[src/rtl/pc_seq_ctrl.sv]
// pc_seq_ctrl: next-PC sequencer with run/halt control, stall hold, redirect flush
// and a saturating retired-instruction counter.
// Optional return stack enabled by defining PC_CALLSTACK_EN; without it call_in
// acts as a jump, ret_in is ignored and err_out is tied low.
module pc_seq_ctrl #(
    parameter int PC_W    = 16,
    parameter int OFF_W   = 8,
    parameter int STACK_D = 4
) (
    input  logic             CLK,
    input  logic             reset_ctrl_n,
    input  logic             start_in,
    input  logic             stall_in,
    input  logic             halt_in,
    input  logic [PC_W-1:0]  pc_in,
    input  logic             branch_in,
    input  logic [OFF_W-1:0] branch_off_in,
    input  logic             jump_in,
    input  logic [PC_W-1:0]  target_in,
    input  logic             call_in,
    input  logic             ret_in,
    output logic [PC_W-1:0]  pcnext_out,
    output logic             pc_reset_out,
    output logic             flush_out,
    output logic             done_out,
    output logic             err_out,
    output logic [15:0]      icount_out
);

    typedef enum logic [1:0] {S_IDLE, S_RUN, S_HALT} state_t;

    state_t      state_q, state_d;
    logic        flush_q, flush_d;
    logic [15:0] icount_q, icount_d;
    logic        count_en;

    logic [PC_W-1:0] pc_inc;
    logic [PC_W-1:0] pc_br;

    assign pc_inc = pc_in + PC_W'(1);
    assign pc_br  = pc_in + {{(PC_W-OFF_W){branch_off_in[OFF_W-1]}}, branch_off_in};

`ifdef PC_CALLSTACK_EN
    localparam int IDX_W = (STACK_D > 1) ? $clog2(STACK_D) : 1;
    localparam int SP_W  = $clog2(STACK_D + 1);

    logic [PC_W-1:0]  stk_q [STACK_D];
    logic [SP_W-1:0]  sp_q;
    logic             push, pop, err_set, err_q;
    logic [IDX_W-1:0] top_idx;

    assign top_idx = IDX_W'(sp_q - 1'b1);
    assign err_out = err_q;

    // Return stack: push on call (oldest entry dropped when full), pop on ret
    always_ff @(posedge CLK or negedge reset_ctrl_n) begin
        if (!reset_ctrl_n) begin
            sp_q <= '0;
            for (int i = 0; i < STACK_D; i++) stk_q[i] <= '0;
        end else if (push) begin
            if (sp_q == SP_W'(STACK_D)) begin
                for (int i = 0; i < STACK_D-1; i++) stk_q[i] <= stk_q[i+1];
                stk_q[STACK_D-1] <= pc_inc;
            end else begin
                stk_q[IDX_W'(sp_q)] <= pc_inc;
                sp_q <= sp_q + 1'b1;
            end
        end else if (pop) begin
            sp_q <= sp_q - 1'b1;
        end
    end

    // Sticky underflow flag, cleared only by reset
    always_ff @(posedge CLK or negedge reset_ctrl_n) begin
        if (!reset_ctrl_n) err_q <= 1'b0;
        else               err_q <= err_q | err_set;
    end
`else
    logic unused_ret;
    localparam int unused_stack_d = STACK_D;
    assign unused_ret = ret_in;
    assign err_out    = 1'b0;
`endif

    // Next state, next PC and event decode; reset forces the IDLE outputs immediately
    always_comb begin
        state_d      = state_q;
        pcnext_out   = pc_in;
        pc_reset_out = 1'b0;
        done_out     = 1'b0;
        flush_d      = 1'b0;
        count_en     = 1'b0;
`ifdef PC_CALLSTACK_EN
        push         = 1'b0;
        pop          = 1'b0;
        err_set      = 1'b0;
`endif
        unique case (state_q)
            S_IDLE: begin
                pc_reset_out = 1'b1;
                pcnext_out   = '0;
                if (start_in) state_d = S_RUN;
            end
            S_RUN: begin
                if (!stall_in) begin
                    count_en = 1'b1;
                    if (halt_in) begin
                        state_d = S_HALT;
`ifdef PC_CALLSTACK_EN
                    end else if (ret_in) begin
                        if (sp_q == '0) begin
                            err_set = 1'b1;
                            state_d = S_HALT;
                        end else begin
                            pop        = 1'b1;
                            pcnext_out = stk_q[top_idx];
                            flush_d    = 1'b1;
                        end
                    end else if (call_in) begin
                        push       = 1'b1;
                        pcnext_out = target_in;
                        flush_d    = 1'b1;
`else
                    end else if (call_in) begin
                        pcnext_out = target_in;
                        flush_d    = 1'b1;
`endif
                    end else if (jump_in) begin
                        pcnext_out = target_in;
                        flush_d    = 1'b1;
                    end else if (branch_in) begin
                        pcnext_out = pc_br;
                        flush_d    = 1'b1;
                    end else begin
                        pcnext_out = pc_inc;
                    end
                end
            end
            S_HALT: begin
                done_out = 1'b1;
                if (start_in) state_d = S_IDLE;
            end
            default: state_d = S_IDLE;
        endcase
        icount_d = icount_q;
        if (count_en && icount_q != 16'hFFFF) icount_d = icount_q + 16'd1;
        if (!reset_ctrl_n) begin
            pcnext_out   = '0;
            pc_reset_out = 1'b1;
            done_out     = 1'b0;
        end
    end

    // State, flush pulse and retired-instruction counter registers
    always_ff @(posedge CLK or negedge reset_ctrl_n) begin
        if (!reset_ctrl_n) begin
            state_q  <= S_IDLE;
            flush_q  <= 1'b0;
            icount_q <= '0;
        end else begin
            state_q  <= state_d;
            flush_q  <= flush_d;
            icount_q <= icount_d;
        end
    end

    assign flush_out  = flush_q;
    assign icount_out = icount_q;

endmodule

[config.mk]
export PLATFORM = asap7
export DESIGN_NAME = pc_seq_ctrl
export DESIGN_NICKNAME = d
export VERILOG_FILES = /design/src/rtl/pc_seq_ctrl.sv
export SDC_FILE = /design/constraint.sdc
export NUM_CORES = 1
export LEC_CHECK = 0
export BUFFER_PORTS_ARGS = -buffer_cell BUFx2_ASAP7_75t_R
export CAP_MARGIN = 25
export CORE_AREA = 1 1 12.4 12.6
export CORNER = TC
export CTS_CLUSTER_DIAMETER = 10
export DETAILED_ROUTE_END_ITERATION = 16
export DIE_AREA = 0 0 13.4 13.6
export REMOVE_ABC_BUFFERS = 1
export SLEW_MARGIN = 10
export SYNTH_ARGS = -nofsm -noshare
export SYNTH_HDL_FRONTEND = slang
export SYNTH_SLANG_ARGS = --single-unit
[constraint.sdc]
# times in ps, capacitances in fF
create_clock -name CLK -period 370 [get_ports CLK]
set_input_delay 18.5 -clock CLK [delete_from_list [all_inputs] [get_ports CLK]]
set_output_delay 18.5 -clock CLK [all_outputs]
set_load 0.5 [all_outputs]
==> results.md, run 1 <==
* Worst reg2reg path depth at 7
* Ys Warns at 1
* WL per Instance at 1.800 um
* Levels on crit path at 14
* Max_cap viols at 0
* CP Buf/Inv Count at 4
* Gate power share at 56.2%
* Int Power at 185.3 uW
* Sw Share at 35.87%
* RSZ-0062 raised after global routing: yes
* Remaining Overflow, GRT at 0
* Final net count at 478
* Initial DRC Count at 76
* Core Region at 128.6 um^2
* Worst Max-Slew Pin Slew at 113.2 ps
* Share of the synthesized area in the top cell type at 19.01%
* Syn Inst Count at 323
* CP required at 352 ps
* Crit path max fanout at 3
* Critical path's largest stage delay at 43 ps
* Ranking of synthesized cells by area: DFFASRHQNx1, XNOR2x2, AO21x1
* Most frequent cells in the layout: BUFx2, INVx1, AO21x1
* Clock slew at reported path FFs at 22 ps
* Total area of sequential cells at 7.203 um^2
* Area of the multi-input gates at 26.71 um^2
* Core Rows at 42
* VDD IR max at 1.783 mV
* Commonest non-fill, non-tap cell in the layout: BUFx2
* Largest net degree at the start of global routing at 24
* Diodes inserted at 0
* Setup WS pre-CTS at -12.05 ps
* Max_slew headroom at 64.63%
* Failing checks: negative hold slack
* Fraction of registers with async set/reset at 100.0%
* Antenna Nets Post-Route at 0
* Synth Area per Inst at 0.1173 um^2
* Routed vias/inst at 6.497
* Routed wire length at 920 um
* Delay-heaviest family, CP: compound AO/OA/AOI/OAI gates
* Placed standard-cell area at 45.94 um^2
* Root Driver: BUFx4
* TritonCTS clock tree: built
* Slew Viols, Final at 0
* Number of distinct library cells after synthesis at 41
* Most used cell, CP: AO21x1
* Clk sinks at 19
* Max Freq at 2740 MHz
* Prevailing post-synth register cell: DFFASRHQNx1
* Gr usage total at 6.129%
* PD cells at 6056 mW/mm^2
* Final GP Congestion at 0.5565
* Num CTS Buffers at 3
* Sequential fraction of design power at 28.0%
* Die H at 13.60 um
* Clock skew at 2.280 ps
* Share of layout cells above drive strength 1 at 50.12%
* CP startpoint kind: primary input
* Final hold vios at 1
* # IOs at 85
* Critical Path AT at 347 ps
* Tmin final at 365.0 ps
* Outcome: finished with violations
* Worst-Skew Late Latency at 52 ps
* Sequential fraction of the synthesis area at 19.01%
* DR vias at 3320
* Area grow syn2layout at 25.90%
* Fillers at 692
* Crit end category: output pin
* CTS H-Tree Depth at 1
* CP Cell Sequence: BUFx12f, INVx4, OA21x2, INVx2, FAx1, OR2x2, AO32x1, AO21x1, OA211x2, AO21x1, XNOR2x2, AO21x1, AO221x1, BUFx3
* Mapped Area at 37.89 um^2
* Global-route wire length before repair at 1.469 mm
* Detailed-placement wirelength estimate at 750.2 um
* Pre-antenna DRT Iters at 3
* P_sw at 103.6 uW
* Hold WS at -0.5781 ps
* Worst setup margin at 5.003 ps
* Setup Crit Path Kind: in2out
* Maximum clock insertion buffer count at 2
* Total die area at 182.2 um^2
* CP max-delay cell: OA211x2
* Worst Hold Class: in2async
* Synth area leader: DFFASRHQNx1
* Starting Density at 29.47%
* Setup-failing EPs final at 0
* DRC Markers at 0
* Register bit total from synthesis at 19
* Number of global-route vias before repair at 3133
* Final Cell Area at 47.71 um^2
* Power share of the clock group at 15.8%
* Leakage at 0.03973 uW
* IO Port Bufs at 82
* Die span in x at 13.40 um
* Final cycle utilization of the critical path at 98.65%
cells in the mapped netlist (3+ instances only):
master,instances
AND2x2,19
AND3x1,12
AND4x1,4
AND5x1,5
AO21x1,30
AO22x1,5
AO32x1,12
BUFx2,7
BUFx3,7
BUFx4,3
BUFx6f,4
DFFASRHQNx1,19
INVx1,35
NAND2x1,16
NOR2x1,9
NOR3x1,3
OA211x2,9
OA21x2,19
OAI21x1,13
OR2x2,17
OR3x1,15
OR4x1,5
OR5x1,4
XNOR2x2,27
sequential cells by signal (all words and copies together), names as in the netlist:
register / count
icount_out: 16
state_q: 2
flush_out: 1
layer usage:
layer	GRT usage (%)	up-vias	routed length (um)
M1	-	1319	-
M2	14.89	1758	381
M3	11.69	201	408
M4	1.494	42	89
M5	1.726	0	40
M6	0	0	0
M7	0	-	0
power groups by stage:
stage               combinational, uW  sequential [uW]  clock [uW]
global placement                  157             82.1           0
detailed placement                158             82.4           0
finish                            162             80.8        45.6
floorplan                         103             80.5           0
global route                      172             81.9        48.2
CTS                               162             80.8        45.9
timing repair:
action,CTS,global route
resized for setup,10,4
setup endpoints to repair,3,3
hold buffers,4,0
pin swaps,8,10
setup buffers,1,4
endpoints found under the hold margin,13,0
stage by stage:
stage	util (%)	power, uW	instances	setup TNS (ps)
2_1_floorplan	-	183.8	317	0
3_5_place_dp	35.73	240.5	498	-30.79
3_3_place_gp	35.73	239.5	498	-28.00
6_report	37.10	288.9	511	0
5_1_grt	37.10	301.9	511	-7.088
4_1_cts	36.70	288.2	507	-3.191
worst reg2reg max path, stage by stage, from the launching register on:
cell and delay, ps:
DFFASRHQNx1 71, OR4x1 50, OR4x1 45, OR5x1 54, NAND2x1 23, BUFx3 25
OR3x1 25, XNOR2x2 27
cells by family (layout without fill, tap and decap cells):
| kind of cell | count (synthesis) | count (layout) | synth area share, % |
|---|---|---|---|
| compound gates | 97 | 97 | 27.93 |
| xor+xnor | 31 | 31 | 13.20 |
| fa+ha+maj | 2 | 2 | 0.8850 |
| buf+inv | 59 | 145 | 10.58 |
| flops | 19 | 19 | 19.01 |
| other cells | 2 | 20 | 0.2309 |
| simple gates | 113 | 113 | 28.16 |
final cells by class:
cell class                      instances  area share [%]
Inverter                               35           3.331
Tap cell                               84           5.134
Clock buffer                            4           1.070
Sequential cell                        19           15.10
Timing Repair Buffer                  106           17.54
Tie cell                               20           1.834
Multi-Input combinational cell        243           55.99
worst paths after layout:
| kind | startpoint | end | slack [ps] |
|---|---|---|---|
| worst min register to register | icount_out[10] | icount_out[10] | 76 |
| max in group asynchronous | reset_ctrl_n | icount_out[4] | 351 |
| worst min-delay path | reset_ctrl_n | flush_out | -0.6 |
| min in group CLK | halt_in | flush_out | 11 |
| worst max-delay path | branch_in | pcnext_out[10] | 5 |
| worst max register to register | icount_out[1] | icount_out[5] | 36 |
(Power assumes the default switching activity.)
==> run 2, diff against run 1 <==
- CTS_BUF_LIST: unset -> BUFx4_ASAP7_75t_R BUFx8_ASAP7_75t_R
==> run 2 against run 1 <==
Net effect: the flow still finishes with violations (negative hold slack); count of clock-buffer cells in the layout fell by 1; maximum frequency barely moved; clock skew rose by 0.17 ps; register-to-register slack barely moved; sequential share of layout area barely moved; critical path type unchanged.
==> results.md, run 2 (same netlist as run 1, synthesis figures left out) <==
* DR vias at 3316 (-0.12%)
* CP required at 352 ps (about the same)
* Most frequent cells in the layout: BUFx2, INVx1, AO21x1
* Commonest non-fill, non-tap cell in the layout: BUFx2
* CP startpoint kind: primary input
* Final core utilization at 36.98% (-0.11 points)
* Sequential fraction of design power at 29.1% (+1.1 points)
* Diodes inserted at 0 (unchanged)
* Worst reg2reg path depth at 7 (unchanged)
* Root Driver: BUFx4
* Initial DRC Count at 78 (+2.6%)
* Worst-Skew Late Latency at 52 ps (about the same)
* Setup Crit Path Kind: in2out
* Die span in x at 13.40 um (unchanged)
* Critical R2R Launch: icount_out[1]
* Wire length on M4 at 94 um (+5.6%)
* Area grow syn2layout at 25.51%
* PD cells at 5845 mW/mm^2 (-3.5%)
* Max_cap viols at 0 (unchanged)
* Worst reg-to-reg setup slack at 36 ps (about the same)
* Max_slew headroom at 66.55% (+1.9 points)
* Gr usage total at 6.117% (-0.012 points)
* Remaining Overflow, GRT at 0 (unchanged)
* VDD IR max at 1.778 mV (-0.29%)
* Placed cell count at 498 (unchanged)
* Slew Viols, Final at 0 (unchanged)
* Wire length on M2 at 372 um (-2.4%)
* Starting Density at 29.47% (unchanged)
* IO Port Bufs at 82 (unchanged)
* Clock skew at 2.449 ps (+0.1696 ps)
* CTS H-Tree Depth at 1 (unchanged)
* Largest net degree at the start of global routing at 24 (unchanged)
* TritonCTS clock tree: built
* WL per Instance at 1.793 um (-0.43%)
* Routed vias/inst at 6.489 (-0.12%)
* RSZ-0062 raised after global routing: yes
* Setup-failing EPs final at 0 (unchanged)
* Critical Path AT at 347 ps (about the same)
* Core Region at 128.6 um^2 (unchanged)
* Outcome: finished with violations
* Crit end category: output pin
* Tmin final at 365.3 ps (+0.2901 ps)
* Leakage at 0.03948 uW (-0.64%)
* Final net count at 478 (unchanged)
* Clk sinks at 19 (unchanged)
* Worst r2r dst: icount_out[5]
* Total die area at 182.2 um^2 (unchanged)
* Pre-antenna DRT Iters at 4 (+1)
* Routed wire length at 916 um (-0.43%)
* Sw Share at 37.14% (+1.3 points)
* DRC Markers at 0 (unchanged)
* Share of layout cells above drive strength 1 at 50.12% (unchanged)
* Antenna Nets Post-Route at 0 (unchanged)
* Global-route wire length before repair at 1.467 mm (-0.14%)
* Final hold vios at 1 (unchanged)
* Crit path max fanout at 3 (unchanged)
* # IOs at 85 (unchanged)
* Detailed-placement wirelength estimate at 750.2 um (unchanged)
* P_sw at 103.2 uW (-0.37%)
* Power share of the clock group at 12.6% (-3.2 points)
* Failing checks: negative hold slack
* Die H at 13.60 um (unchanged)
* Gate power share at 58.4% (+2.2 points)
* Number of global-route vias before repair at 3137 (+0.13%)
* Final cycle utilization of the critical path at 98.73% (about the same)
* Max Freq at 2738 MHz (about the same)
* Clock slew at reported path FFs at 22 ps (about the same)
* Worst Max-Slew Pin Slew at 107.0 ps (-6.137 ps)
* Final GP Congestion at 0.5565 (unchanged)
* Worst Hold Class: in2async
* Core Rows at 42 (unchanged)
* Number of flip-flops in the largest register at 16 (unchanged)
* Routed wl M3 at 408 um (unchanged)
* Hold WS at -0.05866 ps (+0.5195 ps)
* Int Power at 174.7 uW (-5.7%)
* Finished Layout Cells at 511 (unchanged)
* Num CTS Buffers at 3 (unchanged)
* Maximum clock insertion buffer count at 2 (unchanged)
==> run 2: stage by stage <==
step           setup TNS, ps  setup slack, ps  instance area [um^2]  total power (uW)
2_1_floorplan              0            24.20                 36.20             183.8
3_3_place_gp          -28.00           -11.20                 45.94             239.5
3_5_place_dp          -30.79           -12.05                 45.94             240.5
4_1_cts               -3.191           -3.191                 47.05             277.6
5_1_grt               -7.074           -4.855                 47.56             291.3
6_report                   0            4.713                 47.56             278.0
==> run 2: what timing repair did <==
item	CTS	global route
setup buffers	1	4
resized for setup	10	4
hold buffers	4	0
pin swaps	8	10
hold endpoints to repair	13	0
endpoints found under the setup margin	3	3
==> run 2: power groups by stage <==
stage	logic, uW	clock network, uW	registers (uW)
after floorplan	103	0	80.5
after global placement	157	0	82.1
after detailed placement	158	0	82.4
after CTS	161	35.3	80.8
after global routing	172	37.7	81.9
final	162	34.9	80.8
==> run 2: worst max-delay path by stage <==
stage	from	cells after the start	slack, ps	endpoint
after floorplan	branch_in	12	24	pcnext_out[8]
after CTS	branch_in	14	-3	pcnext_out[10]
after global placement	branch_in	14	-11	pcnext_out[8]
final	branch_in	14	5	pcnext_out[10]
after detailed placement	branch_in	14	-12	pcnext_out[8]
after global routing	branch_in	14	-5	pcnext_out[10]
==> run 2: final cells by class <==
cell class | instances | area, um^2
well taps | 84 | 2.449
multi-input cells | 243 | 26.71
inverters | 35 | 1.589
clock inverters | 1 | 0.05832
tie cells | 20 | 0.8748
fillers | 693 | 81.04
repair buffers | 106 | 8.369
clock buffers | 3 | 0.3062
flip-flops and latches | 19 | 7.203
==> run 2: critical path, cell delays in order <==
cell and delay [ps]:
BUFx12f 13, INVx4 5, OA21x2 25, INVx2 9, FAx1 24, OR2x2 31, AO32x1 31, AO21x1 26
OA211x2 43, AO21x1 24, XNOR2x2 29, AO21x1 21, AO221x1 28, BUFx3 18
==> run 2: routing by layer <==
layer / vias to the layer above / share of wire (%) / global-route usage, %
M5: 0 / 4.5 / 1.726
M1: 1319 / - / -
M2: 1754 / 41 / 14.77
M6: 0 / 0 / 0
M4: 46 / 10 / 1.494
M7: - / 0 / 0
M3: 197 / 45 / 11.74
